## config.mk

```make
export PLATFORM = ihp-sg13g2
export DESIGN_NAME = neander_ctrl
export DESIGN_NICKNAME = d
export VERILOG_FILES = /design/src/rtl/neander_ctrl.sv
export SDC_FILE = /design/constraint.sdc
export NUM_CORES = 1
export LEC_CHECK = 0
export BUFFER_PORTS_ARGS = -buffer_cell sg13g2_buf_4
export CORE_ASPECT_RATIO = 1.5
export CORE_MARGIN = 22
export CORE_UTILIZATION = 58
export CTS_CLUSTER_SIZE = 4
export DETAILED_ROUTE_END_ITERATION = 10
export GPL_ROUTABILITY_DRIVEN = 0
export PLACE_DENSITY_LB_ADDON = 0.15
export REMOVE_ABC_BUFFERS = 1
export SETUP_SLACK_MARGIN = 0.3
export SLEW_MARGIN = 30
export SYNTH_ARGS = -nofsm -noshare
export SYNTH_HDL_FRONTEND = slang
export SYNTH_SLANG_ARGS = --single-unit
```

## constraint.sdc

```tcl
create_clock -name clock -period 1.35 [get_ports clock]
set_input_delay 0.135 -clock clock [delete_from_list [all_inputs] [get_ports clock]]
set_output_delay 0.135 -clock clock [all_outputs]
set_load 0.03 [all_outputs]
```

## src/rtl/neander_ctrl.sv

```systemverilog
// Neander-style accumulator control unit: four-word program memory, fetch/execute
// sequencing, accumulator datapath and Moore-decoded memory strobes.
module neander_ctrl #(
  parameter logic [1:0] RESET_PC = 2'b00
) (
  input  logic       clock,
  input  logic       reset_n,
  input  logic       start,
  output logic [1:0] mem_end,
  output logic       mem_write,
  output logic       mem_read,
  output logic [7:0] mem_din,
  input  logic [7:0] mem_dout,
  output logic [7:0] ac,
  output logic [1:0] pc,
  output logic       flag_n,
  output logic       flag_z,
  output logic       running,
  output logic       halted,
  output logic [1:0] state_dbg
);

  typedef enum logic [1:0] {
    IDLE  = 2'd0,
    FETCH = 2'd1,
    EXEC  = 2'd2,
    HALT  = 2'd3
  } state_t;

  state_t     state;
  state_t     state_next;
  logic [7:0] ir;
  logic [3:0] op;

  assign op = ir[7:4];

  always_ff @(posedge clock or negedge reset_n) begin
    if (!reset_n) begin
      state <= IDLE;
    end else begin
      state <= state_next;
    end
  end

  // Strobes depend only on state and IR, so an async reset drops them at once.
  always_comb begin
    state_next = state;
    mem_end    = 2'b00;
    mem_read   = 1'b0;
    mem_write  = 1'b0;
    case (state)
      IDLE: begin
        if (start) state_next = FETCH;
      end
      FETCH: begin
        mem_end    = pc;
        mem_read   = 1'b1;
        state_next = EXEC;
      end
      EXEC: begin
        case (op)
          4'h1: begin
            mem_end   = ir[1:0];
            mem_write = 1'b1;
          end
          4'h2, 4'h3, 4'h4, 4'h5: begin
            mem_end  = ir[1:0];
            mem_read = 1'b1;
          end
          default: ;
        endcase
        state_next = (op == 4'hF) ? HALT : FETCH;
      end
      HALT: begin
        if (start) state_next = FETCH;
      end
      default: state_next = IDLE;
    endcase
  end

  always_ff @(posedge clock or negedge reset_n) begin
    if (!reset_n) begin
      ir <= 8'h00;
      ac <= 8'h00;
      pc <= RESET_PC;
    end else if (state == FETCH) begin
      ir <= mem_dout;
      pc <= pc + 2'd1;
    end else if (state == EXEC) begin
      // Branch conditions use the flags of the accumulator entering EXEC.
      case (op)
        4'h2: ac <= mem_dout;
        4'h3: ac <= ac + mem_dout;
        4'h4: ac <= ac | mem_dout;
        4'h5: ac <= ac & mem_dout;
        4'h6: ac <= ~ac;
        4'h8: pc <= ir[1:0];
        4'h9: if (flag_n) pc <= ir[1:0];
        4'hA: if (flag_z) pc <= ir[1:0];
        default: ;
      endcase
    end
  end

  assign mem_din   = ac;
  assign flag_n    = ac[7];
  assign flag_z    = (ac == 8'h00);
  assign running   = (state == FETCH) || (state == EXEC);
  assign halted    = (state == HALT);
  assign state_dbg = state;

endmodule

```

-- Yosys cells after proc, flatten, opt, wreduce, memory -nomap -nowiden
Cells that the tools add are included.
Widths: inputs -> output; s select.
- add/subtract/negate cells: 2
- eq/ne operators: 16
- muxes and demuxes: 15
- bitwise logic cells: 4
- reduce and logical (&&, ||, !) cells: 11
- operators by type and width (operator ; count):
    $pmux 8 s5 ; 1
    $eq 4x4->1 const B ; 4
    $mux 2 ; 7
    $eq 4x3->1 const B ; 3
    $pmux 2 s3 ; 2
    $add 8x8->8 ; 1
    $and 8x8->8 ; 1
    $eq 4x2->1 const B ; 2
    $logic_not 8->1 ; 1
    $not 8->8 ; 1
    $or 8x8->8 ; 1
    $ne 3x3->1 const B ; 2
    $reduce_bool 5->1 ; 1
    $reduce_or 5->1 ; 1
    $eq 2x2->1 const B ; 2
    $eq 4x1->1 const B ; 1
    $pmux 2 s2 ; 1
    $reduce_and 4->1 ; 1
    $reduce_bool 4->1 ; 1
    $reduce_or 4->1 ; 1
    $mux 1 ; 3
    $reduce_and 3->1 ; 1
    $add 2x1->2 const B ; 1
    $eq 2x1->1 const B ; 1
    other kinds (7) ; 7
- register bits after elaboration: 20
- input bits: 11
- output and inout port bits: 28
- logic and storage cells: 52

-- Logic depth before layout (Yosys ltp)
Gate-level depths: netlist (run 1).
- depth in word-level cells: 5
- depth in mapped cells: 8
- mapped depth without buffers: 6

-- Least setup slack after synthesis (run 1)
OpenSTA, ideal clock, no wires.
- path kind: reg2reg
- start point: register ac[4]
- end point: register pc[0]
- data arrival time: 1149 ps
- required time: 1223 ps
- slack: 74 ps
- stages on the path, launching flop included: 8
- buffers on the path: 1
- period minus slack after synthesis: 1276 ps
- cells stage by stage: dfrbpq_1 -> buf_8 -> nor4_2 -> and2_1 -> a22oi_1 -> or4_1 -> mux2_1 -> o21ai_1
- word-level cells in the longest chain between the ends: 3
- RTL lines (item ; line ; source):
    from (decl) ; 14 ; output logic [7:0] ac,
    from (signal assigned) ; 92 ; 4'h2: ac <= mem_dout;
    from (signal assigned) ; 93 ; 4'h3: ac <= ac + mem_dout;
    from (signal assigned) ; 94 ; 4'h4: ac <= ac | mem_dout;
    $logic_not 8->1 ; 107 ; assign flag_z = (ac == 8'h00);
    named net flag_z ; 17 ; output logic flag_z,
    $ne 3x3->1 (no line) ; n/a ;
    $reduce_and 4->1 (no line) ; n/a ;
    to (signal assigned) ; 97 ; 4'h8: pc <= ir[1:0];
    to (signal assigned) ; 98 ; 4'h9: if (flag_n) pc <= ir[1:0];
    to (signal assigned) ; 99 ; 4'hA: if (flag_z) pc <= ir[1:0];
    to (decl) ; 15 ; output logic [1:0] pc,
The timed path passes the listed nets, and every way through them passes these cells.
A chain may end at the register's enable or synchronous reset.

-- Worst setup path in the final report (run 1)
- start point: register ir[6]
- end point: register ac[5]
- word-level cells in the longest chain between the ends: 3
- RTL lines (item ; line ; source):
    from (decl) ; 32 ; logic [7:0] ir;
    from (signal assigned) ; 87 ; ir <= mem_dout;
    $eq 4x2->1 or $eq 4x3->1 (tied branches) ; 91 ; case (op)
    $reduce_bool 5->1 (no line) ; n/a ;
    $reduce_and 3->1 (no line) ; n/a ;
Parallel ways exist; a longest one is shown, timed or not.

==> results of run 1 <==
==> worst max-delay path, delay by kind of cell, from the launching register on <==
kind / cells / cell delay, ns
compound gates: 2 / 0.15
buf+inv: 4 / 0.35
flops: 1 / 0.24
simple gates: 3 / 0.34
==> cell type report <==
| class | count | area, um2 | share of cell area |
|---|---|---|---|
| Clock buffer | 5 | 72.6 | 0.0155 |
| Clock inverter | 2 | 10.9 | 0.00232 |
| Inverter | 13 | 72.6 | 0.0155 |
| Multi-Input combinational cell | 219 | 2300 | 0.490 |
| Sequential cell | 18 | 902 | 0.192 |
| Timing Repair Buffer | 107 | 1340 | 0.285 |
==> per-layer routing <==
metal | up-vias | GRT usage | share of wire | wire length [um]
Metal1 | 1161 | - | - | -
Metal2 | 1163 | 0.236 | 0.52 | 5120
Metal3 | 186 | 0.109 | 0.36 | 3570
Metal4 | 0 | 0.00844 | 0.12 | 1170
Metal5 | - | 0 | 0 | 0
==> stage by stage <==
step / instance area, um2 / power (uW) / setup TNS (ns)
final: 4690 / 4910 / 0
after global routing: 4690 / 5150 / 0
after CTS: 4460 / 4560 / 0
after detailed placement: 3900 / 3820 / 0
after global placement: 3900 / 3790 / 0
after floorplan: 3110 / 2800 / -0.0284
==> placed cells by master (no fill, tap or decap), types with 8 or more instances in the layout <==
cell,n
buf_1,47
buf_4,40
o21ai_1,31
nand2_1,23
a21oi_1,18
nor2_1,17
inv_1,14
buf_8,13
a21o_1,12
a22oi_1,12
nand3_1,12
dfrbpq_2,11
buf_2,10
nand2b_1,9
nor3_1,9
nor2_2,8
nor4_2,8
==> where the power goes <==
part,switching (uW),internal [uW]
sequential,234,1110
combinational,1780,1510
clock,139,141
total,2150,2760
==> cell families (layout without fill, tap and decap cells) <==
logic type | count (synthesis) | after routing | share of synthesized area
muxes | 3 | 3 | 0.0161
and+or+nand+nor | 134 | 134 | 0.371
buffers and inverters | 39 | 127 | 0.103
DFF | 18 | 18 | 0.260
xor gates and xnor gates | 3 | 3 | 0.0128
AOI/OAI and AO/OA | 79 | 79 | 0.237
==> registers in the layout, indices dropped and copies added, names as in the netlist <==
register	flops
pc	2
ac	8
state_dbg	2
ir	6
==> what timing repair did <==
item / 4_1_cts / 5_1_grt
resized for setup: 45 / 21
endpoints found under the setup margin: 14 / 17
cloned: 0 / 0
setup buffers: 22 / 15
endpoints found under the hold margin: 0 / 0
pin swaps: 24 / 23
==> worst max path at each step <==
stage                                        start                end  slack, ns  cells after the start
after global placement           ir[5]$_DFFE_PN0P_  ac[7]$_DFFE_PN0P_       0.14                      6
after global routing             ir[6]$_DFFE_PN0P_  ac[5]$_DFFE_PN0P_       0.07                      9
final                            ir[6]$_DFFE_PN0P_  ac[5]$_DFFE_PN0P_       0.14                      9
after floorplan                  ir[5]$_DFFE_PN0P_  ac[7]$_DFFE_PN0P_      -0.02                      5
after detailed placement  state_dbg[0]$_DFFE_PN0P_  ac[5]$_DFFE_PN0P_       0.13                      6
after CTS                        ir[5]$_DFFE_PN0P_  ac[1]$_DFFE_PN0P_       0.20                      8
==> run summary, run 1 <==
sequential fraction of the synthesis area = 0.260
Worst-Skew Late Latency = 0.19 ns
Critical Path RT = 1.42 ns
core box area = 5620 um2
post-synth top area cell = dfrbpq_1
initial drt markers = 235
RSZ-0062 raised after global routing = true
max_cap viols = 0
max-fanout violation count = 0
Routed Antenna Nets = 0
Final Cycle Share = 0.898
CP dominant cell by count = buf_1
Worst slew margin = 0.914
largest fanout on the critical path = 7
largest net degree at the start of global routing = 9
Crit Reg-Reg Endpoint = ac[5]$_DFFE_PN0P_
detailed-placement wirelength estimate = 6490 um
vias per inst = 6.90
outcome = completed
# setup viols final = 0
final hold slack = 0.117 ns
Layout Cells excl Fill = 364
CP cell instances = buf_1 -> nor2_1 -> or4_1 -> buf_8 -> buf_16 -> buf_1 -> a221oi_1 -> a21oi_2 -> nand4_1
Slew @ Worst Pin = 0.216 ns
port buffer count = 38
DR DRC count = 0
Post-synth top cells = 31 x o21ai_1, 24 x nand2_1, 23 x nor2_1
final wirelength = 9860 um
Worst setup SP type = flip-flop
top-count cell post-synth = o21ai_1
worst setup margin = 0.138 ns
first-pass GRT wire length = 13800 um
DR pass1 iterations = 4
Antenna Cells = 0
Final Critical Period = 1.21 ns
Cell Area, Synth = 3390 um2
clk sinks = 18
die width = 106 um
internal reg-to-reg setup slack = 0.14 ns
#FFs+latches synth = 18
pre-CTS setup slack = 0.128 ns
# fillers = 211
ys flop type = dfrbpq_1
slowest cell on the critical path = dfrbpq_2
hold crit path type = in -> reg
Post-CTS Hold Fix Bufs = 0
Crit Path Category = reg -> reg
H-tree levels = 2
Tap Cells = 0
post-synth top area share = 0.260
CTS tree = done
Warnings, synthesis = 1
Syn Area/Cell = 12.3 um2
Cells on Worst Hold Path = 2
pwr dens = 1050 nW/um2
Clock Tree Buf Depth = 2
Worst Hold End = state_dbg[1]$_DFFE_PN0P_
Worst R2R Path Depth = 9
worst hold start = start
FP Rows = 24
Layout Utilization = 0.835
post-synthesis cell count = 276
largest cells by area after synthesis = dfrbpq_1 26%, o21ai_1 8.3%, a21oi_1 5.4%
Ports = 39
Final Hold Fails = 0
Area growth, synth to finish = 38.4%
Die Ht = 138 um
vias in the first global route = 2166
initial antenna violation count = 0
CP arrival = 1.28 ns
Max Freq = 825 MHz
final layout net count = 375
die area = 14700 um2
Wirelength per Cell = 27.1 um
placed insts = 320
total CTS buffers = 5
Root Buffer = buf_4
GRT overflow = 0
Initial Util = 0.604
Slew Viols, Final = 0
Critical Path Max Stage Delay = 0.24 ns
VDD IR max = 12.8 mV
Layout Skew = 0.00987 ns
Worst R2R Start = ir[6]$_DFFE_PN0P_
DR vias = 2510
layout cell share with drive strength beyond 1 = 0.297
Setup crit end kind = flip-flop
GR Util All Layers = 0.0848
Synth cell types = 34
Reg clk slew, reported paths = 0.05 ns
Static Leak = 0.103 uW
(Power assumes the default switching activity.)
==> run 2: changes to the inputs <==
- ABC_AREA: not set -> 1
- CORE_ASPECT_RATIO: 1.5 -> not set
- CORE_UTILIZATION: 58 -> 54
==> run 2 against run 1 <==
  * Sequential power decreased by 4%
  * Total power decreased by 20%
  * Critical endpoint is now ac[7]$_DFFE_PN0P_
  * Via count decreased by 27%
  * Global-route usage decreased by 0.99 points
  * Largest power group unchanged
  * Combinational power decreased by 26%
  * Clock skew increased by 0.0051 ns
  * Hold slack got worse by 0.019 ns
  * Sequential cell count unchanged
  * First-iteration DRC count decreased by 24%
  * Worst setup slack got worse by 0.013 ns
  * Sequential share of layout area increased by 5.5 points
==> run summary, run 2 <==
Worst Hold End = ir[6]$_DFFE_PN0P_
final hold slack = 0.0981 ns (-0.0186 ns)
Area growth, synth to finish = 45.8%
detailed-placement wirelength estimate = 4810 um (-26%)
#FFs+latches synth = 18 (unchanged)
Worst R2R Start = ac[0]$_DFFE_PN0P_
CTS tree = done
Seq. cell area = 902 um2 (unchanged)
CP cell instances = nand2_2 -> o21ai_1 -> nand2_1 -> nand2_2 -> nand2_2 -> nand2_2 -> nand2_2 -> nand2_2 -> nand2_2 -> nand3_1 -> nand2_2 -> nand2_2 -> nand3_1 -> a21oi_1
commonest cells after routing, fill and taps aside = 40 x buf_1, 37 x buf_4, 29 x nand2_1, 28 x o21ai_1, 23 x inv_1
port buffer count = 38 (unchanged)
Wirelength per Cell = 24.4 um (-10%)
largest fanout on the critical path = 2 (-5)
Layout Skew = 0.0150 ns (+0.00513 ns)
placed insts = 251 (-22%)
Antenna Cells = 0 (unchanged)
Syn Area/Cell = 11.8 um2 (-4.3%)
max reg flops = 8 (unchanged)
fin area = 3650 um2 (-22%)
GR Util All Layers = 0.0748 (-0.00992)
Final Cycle Share = 0.908 (+0.00997)
worst hold start = mem_dout[6]
Worst-Skew Late Latency = 0.20 ns (about the same)
clk sinks = 18 (unchanged)
DR pass1 iterations = 4 (unchanged)
most common cell after layout, fill and taps aside = buf_1
Compound-Gate Fraction of Synth Area = 0.185 (-0.0524)
Root Buffer = buf_2
Tap Cells = 0 (unchanged)
internal reg-to-reg setup slack = 0.12 ns (about the same)
routed wl Metal3 = 2940 um (-18%)
largest reg by FF count = ac
pwr dens = 1080 nW/um2 (+2.9%)
Final Hold Fails = 0 (unchanged)
die width = 112 um (+5.3%)
GRT overflow = 0 (unchanged)
DR DRC count = 0 (unchanged)
crit path buf inv count = 0 (-4)
Slew Viols, Final = 0 (unchanged)
WL Metal2 = 3510 um (-31%)
Max Freq = 816 MHz (-1.1%)
# setup viols final = 0 (unchanged)
Warnings, synthesis = 1 (unchanged)
Static Leak = 0.0771 uW (-25%)
post-synthesis mux area share = 0.00724 (-0.00881)
Multi-input gate area = 1480 um2 (-35%)
Critical Path Max Stage Delay = 0.21 ns (-0.03 ns)
simple-gate share of the synthesized area = 0.329 (-0.0420)
initial drt markers = 179 (-24%)
XOR/XNOR Fraction of Synth Area = 0.0232 (+0.0103)
max-fanout violation count = 0 (unchanged)
Placement Cell Area = 3060 um2 (-22%)
core box area = 4350 um2 (-23%)
Layout Cells excl Fill = 299 (-18%)
RSZ-0062 raised after global routing = true
vias in the first global route = 1608 (-26%)
ys flop type = dfrbpq_1
Critical Path RT = 1.43 ns (about the same)
slowest cell on the critical path = dfrbpq_2
Ports = 39 (unchanged)
post-synth top area cell = dfrbpq_1
final layout net count = 310 (-17%)
top-count cell post-synth = nand2_1
Post-CTS Hold Fix Bufs = 0 (unchanged)
Worst slew margin = 0.897 (-0.0164)
hold crit path type = in -> reg
Cell Area, Synth = 2510 um2 (-26%)
max_cap viols = 0 (unchanged)
first-pass GRT wire length = 10300 um (-25%)
die area = 12600 um2 (-14%)
post-synthesis cell count = 213 (-23%)
initial antenna violation count = 0 (unchanged)
Final Critical Period = 1.23 ns (+0.0135 ns)
H-tree levels = 2 (unchanged)
FP Rows = 17 (-29%)
vias per inst = 6.17 (-11%)
Die Ht = 112 um (-19%)
CP arrival = 1.31 ns (+0.03 ns)
WL Metal4 = 830 um (-29%)
post-synth top area share = 0.352 (+0.0919)
Setup crit end kind = flip-flop
Worst R2R Path Depth = 14 (+5)
delay-heaviest family, CP = simple AND/OR/NAND/NOR gates
largest cells by area after synthesis = dfrbpq_1 35%, o21ai_1 10%, nand2_1 9.8%
largest net degree at the start of global routing = 9 (unchanged)
Setup TNS = 0 ns (unchanged)
Cells on Worst Hold Path = 3 (+1)
outcome = completed
Synth cell types = 22 (-35%)
Crit Reg-Reg Endpoint = ac[7]$_DFFE_PN0P_
sequential fraction of the synthesis area = 0.352 (+0.0919)
# fillers = 156 (-26%)
VDD IR max = 16.1 mV (+26%)
layout cell share with drive strength beyond 1 = 0.368 (+0.0712)
Reg clk slew, reported paths = 0.07 ns (+0.02 ns)
largest registers = ac: 8 flops, ir: 6 flops
CP dominant cell by count = nand2_2
DR vias = 1844 (-27%)
Initial Util = 0.576 (-0.0275)
final wirelength = 7280 um (-26%)
largest family of logic cells by synthesized area = simple AND/OR/NAND/NOR gates
Slew @ Worst Pin = 0.257 ns (+0.0410 ns)
Crit Path Category = reg -> reg
Routed Antenna Nets = 0 (unchanged)
Worst setup SP type = flip-flop
Post-synth top cells = 34 x nand2_1, 31 x inv_1, 28 x o21ai_1
total CTS buffers = 5 (unchanged)
Clock Tree Buf Depth = 2 (unchanged)
## run 2: area by class of cell
| type | instances | area share |
|---|---|---|
| Inverter | 32 | 0.0571 |
| Timing Repair Buffer | 90 | 0.275 |
| Clock inverter | 2 | 0.00298 |
| Multi-Input combinational cell | 152 | 0.406 |
| Sequential cell | 18 | 0.247 |
| Clock buffer | 5 | 0.0124 |
## run 2: worst reg2reg max path: stages (launching register included)
cell and delay, ns:
dfrbpq_2 0.21, nand2_2 0.05, o21ai_1 0.14, nand2_1 0.09
nand2_2 0.05, nand2_2 0.05, nand2_2 0.04, nand2_2 0.06
nand2_2 0.05, nand2_2 0.06, nand3_1 0.07, nand2_2 0.06
nand2_2 0.03, nand3_1 0.06, a21oi_1 0.07
## run 2: how the worst max path moves through the flow
stage	from	end	cells past startpoint
2_1_floorplan	ac[7]$_DFFE_PN0P_	pc[0]$_DFFE_PN0P_	7
3_3_place_gp	ac[0]$_DFFE_PN0P_	ac[7]$_DFFE_PN0P_	14
3_5_place_dp	ac[0]$_DFFE_PN0P_	ac[7]$_DFFE_PN0P_	14
4_1_cts	ac[0]$_DFFE_PN0P_	ac[7]$_DFFE_PN0P_	14
5_1_grt	ac[0]$_DFFE_PN0P_	ac[7]$_DFFE_PN0P_	14
6_report	ac[0]$_DFFE_PN0P_	ac[7]$_DFFE_PN0P_	14
## run 2: per-stage QoR
stage,util,setup slack (ns),total power (uW)
global placement,0.703,0.145,3110
detailed placement,0.703,0.100,3170
finish,0.840,0.125,3930
CTS,0.796,0.204,3680
global route,0.840,0.0377,4140
floorplan,-,-0.0131,2390
## run 2: per-layer routing
layer	vias up	global-route usage	part of all wire
Metal5	-	0	0
Metal4	0	0.0100	0.11
Metal3	133	0.105	0.40
Metal2	828	0.198	0.48
Metal1	883	-	-
## run 2: repair_timing
item | CTS | global route
setup endpoints to repair | 16 | 16
pin swaps | 19 | 22
setup buffers | 26 | 15
resized for setup | 40 | 20
hold endpoints to repair | 0 | 0
## run 2: cell families after synthesis
group | after synthesis
AND/OR/NAND/NOR | 98
AO/OA/AOI/OAI | 49
buffers and inverters | 43
flip-flops | 18
XOR/XNOR | 4
multiplexers | 1
## run 2: power by group
part           total (uW)  switching (uW)  internal (uW)
logic                2420            1430            992
clock network         216             137           78.6
registers            1290             194           1100
total                3930            1760           2170
==> run 3: changes to the inputs <==
- CORE_UTILIZATION: 54 -> 56
- CTS_BUF_LIST: not set -> sg13g2_buf_8
==> run 3 against run 2 <==
  * Clock power is 98% higher
  * Utilization fell by 0.78 points
  * Largest cell class unchanged
  * Fmax about the same
  * Wire length is 10% lower
  * Highest routed layer unchanged
  * Largest power group unchanged
  * Final cell count decreased by 5.4%
==> run summary, run 3 (synthesis results as in run 2) <==
outcome = completed
Seq. cell area = 900 um2 (-0.20%)
Static Leak = 0.0762 uW (-1.1%)
Crit Path Category = reg -> reg
DR DRC count = 0 (unchanged)
layout cell share with drive strength beyond 1 = 0.357 (-0.0110)
RSZ-0062 raised after global routing = true
final layout net count = 294 (-5.2%)
VDD IR max = 9.40 mV (-42%)
Setup crit end kind = flip-flop
Die Ht = 111 um (-1.1%)
core box area = 4290 um2 (-1.4%)
Worst-Skew Late Latency = 0.14 ns (-0.06 ns)
WL Metal4 = 451 um (-46%)
first-pass GRT wire length = 9970 um (-3.3%)
Final Critical Period = 1.22 ns (-0.000653 ns)
Routed Antenna Nets = 0 (unchanged)
clk sinks = 18 (unchanged)
WL Metal2 = 3410 um (-2.8%)
Multi-input gate area = 1440 um2 (-3.1%)
CTS tree = done
Setup TNS = 0 ns (unchanged)
Layout Cells excl Fill = 283 (-5.4%)
final wirelength = 6550 um (-10%)
CP arrival = 1.24 ns (-0.07 ns)
largest net degree at the start of global routing = 9 (unchanged)
DR pass1 iterations = 4 (unchanged)
pre-CTS setup slack = 0.0520 ns (-0.0483 ns)
initial antenna violation count = 0 (unchanged)
max reg flops = 8 (unchanged)
routed wl Metal3 = 2680 um (-8.8%)
Slew Viols, Final = 0 (unchanged)
Max Freq = 817 MHz (about the same)
vias in the first global route = 1558 (-3.1%)
FP Rows = 17 (unchanged)
Wirelength per Cell = 23.1 um (-5.0%)
pwr dens = 1120 nW/um2 (+4.4%)
Reg clk slew, reported paths = 0.03 ns (-0.04 ns)
Clock Tree Buf Depth = 2 (unchanged)
GR Util All Layers = 0.0732 (-0.00160)
Initial Util = 0.584 (+0.00829)
Tap Cells = 0 (unchanged)
GRT overflow = 0 (unchanged)
initial drt markers = 121 (-32%)
max_cap viols = 0 (unchanged)
port buffer count = 38 (unchanged)
largest registers = ac: 8 flops, ir: 6 flops
hold crit path type = in -> reg
total CTS buffers = 5 (unchanged)
Final Cycle Share = 0.907 (about the same)
vias per inst = 6.11 (-0.94%)
# setup viols final = 0 (unchanged)
placed insts = 251 (unchanged)
Slew @ Worst Pin = 0.221 ns (-0.0367 ns)
commonest cells after routing, fill and taps aside = 37 x buf_4, 30 x nand2_1, 28 x o21ai_1, 24 x inv_1, 24 x buf_1
Ports = 39 (unchanged)
largest fanout on the critical path = 2 (unchanged)
Placement Cell Area = 3060 um2 (about the same)
# fillers = 174 (+12%)
largest reg by FF count = ac
Layout Skew = 0.00298 ns (-0.0120 ns)
Root Buffer = buf_8
H-tree levels = 2 (unchanged)
Worst slew margin = 0.912 (+0.0146)
worst setup margin = 0.125 ns (+0.000653 ns)
most common cell after layout, fill and taps aside = buf_4
max-fanout violation count = 0 (unchanged)
Antenna Cells = 0 (unchanged)
Area growth, synth to finish = 42.4%
fin area = 3570 um2 (-2.3%)
die width = 111 um (-1.1%)
detailed-placement wirelength estimate = 4740 um (-1.5%)
Critical Path RT = 1.37 ns (-0.06 ns)
Worst setup SP type = flip-flop
Final Hold Fails = 0 (unchanged)
die area = 12300 um2 (-2.2%)
DR vias = 1729 (-6.2%)
## run 3: cell types whose count changed in the layout (fill, tap and decap cells not counted), sizes merged
cell  before  now
buf       95   79
## run 3: area by class of cell
class,instances,share of cell area
clock inverter,2,0.00305
clock buffer,5,0.0331
timing repair buffer,74,0.253
inverter,32,0.0560
multi-input combinational,152,0.403
sequential,18,0.252
## run 3: repair_timing
action | in CTS | in global routing
setup buffers | 16 | 9
gates resized for setup | 26 | 23
gates cloned | 0 | 0
hold buffers | 0 | 0
pin swaps | 12 | 12
setup endpoints to repair | 16 | 19
## run 3: path summary, 6_finish.rpt
kind                                           from                        to  slack, ns  depth (start not counted)
min in group asynchronous                   reset_n         ac[3]$_DFFE_PN0P_       0.20                          1
setup / recovery                  ac[0]$_DFFE_PN0P_         ac[7]$_DFFE_PN0P_       0.13                         14
hold reg to reg            state_dbg[0]$_DFFE_PN0P_  state_dbg[0]$_DFFE_PN0P_       0.32                          1
max in group asynchronous                   reset_n         pc[0]$_DFFE_PN0P_       0.87                          2
hold / removal                          mem_dout[6]         ir[6]$_DFFE_PN0P_       0.17                          3
setup reg to reg                  ac[0]$_DFFE_PN0P_         ac[7]$_DFFE_PN0P_       0.13                         14
## run 3: worst max-delay path, cell delays in order (launching register included)
cell      delay [ns]
dfrbpq_2        0.19
nand2_2         0.06
o21ai_1         0.16
nand2_1         0.11
nand2_2         0.05
nand2_2         0.05
nand2_2         0.04
nand2_2         0.05
nand2_2         0.04
nand2_2         0.05
nand3_1         0.06
nand2_2         0.06
nand2_2         0.03
nand3_1         0.07
a21oi_1         0.07
## run 3: stage by stage
step / hold WS, ns / utilization / total power [uW]
floorplan: 0.232 / - / 2390
global placement: 0.295 / 0.713 / 3110
detailed placement: 0.311 / 0.713 / 3180
CTS: 0.162 / 0.787 / 3770
global route: 0.168 / 0.832 / 4250
finish: 0.167 / 0.832 / 4010
## run 3: report_power, final
group | switching (uW) | total (uW) | internal (uW)
clock | 151 | 428 | 277
combinational | 1330 | 2280 | 946
sequential | 202 | 1300 | 1100
## run 3: metal layers
metal | track usage | part of all wire | vias to the layer above
Metal3 | 0.105 | 0.41 | 85
Metal4 | 0.00158 | 0.069 | 0
Metal5 | 0 | 0 | -
Metal2 | 0.199 | 0.52 | 798
Metal1 | - | - | 846
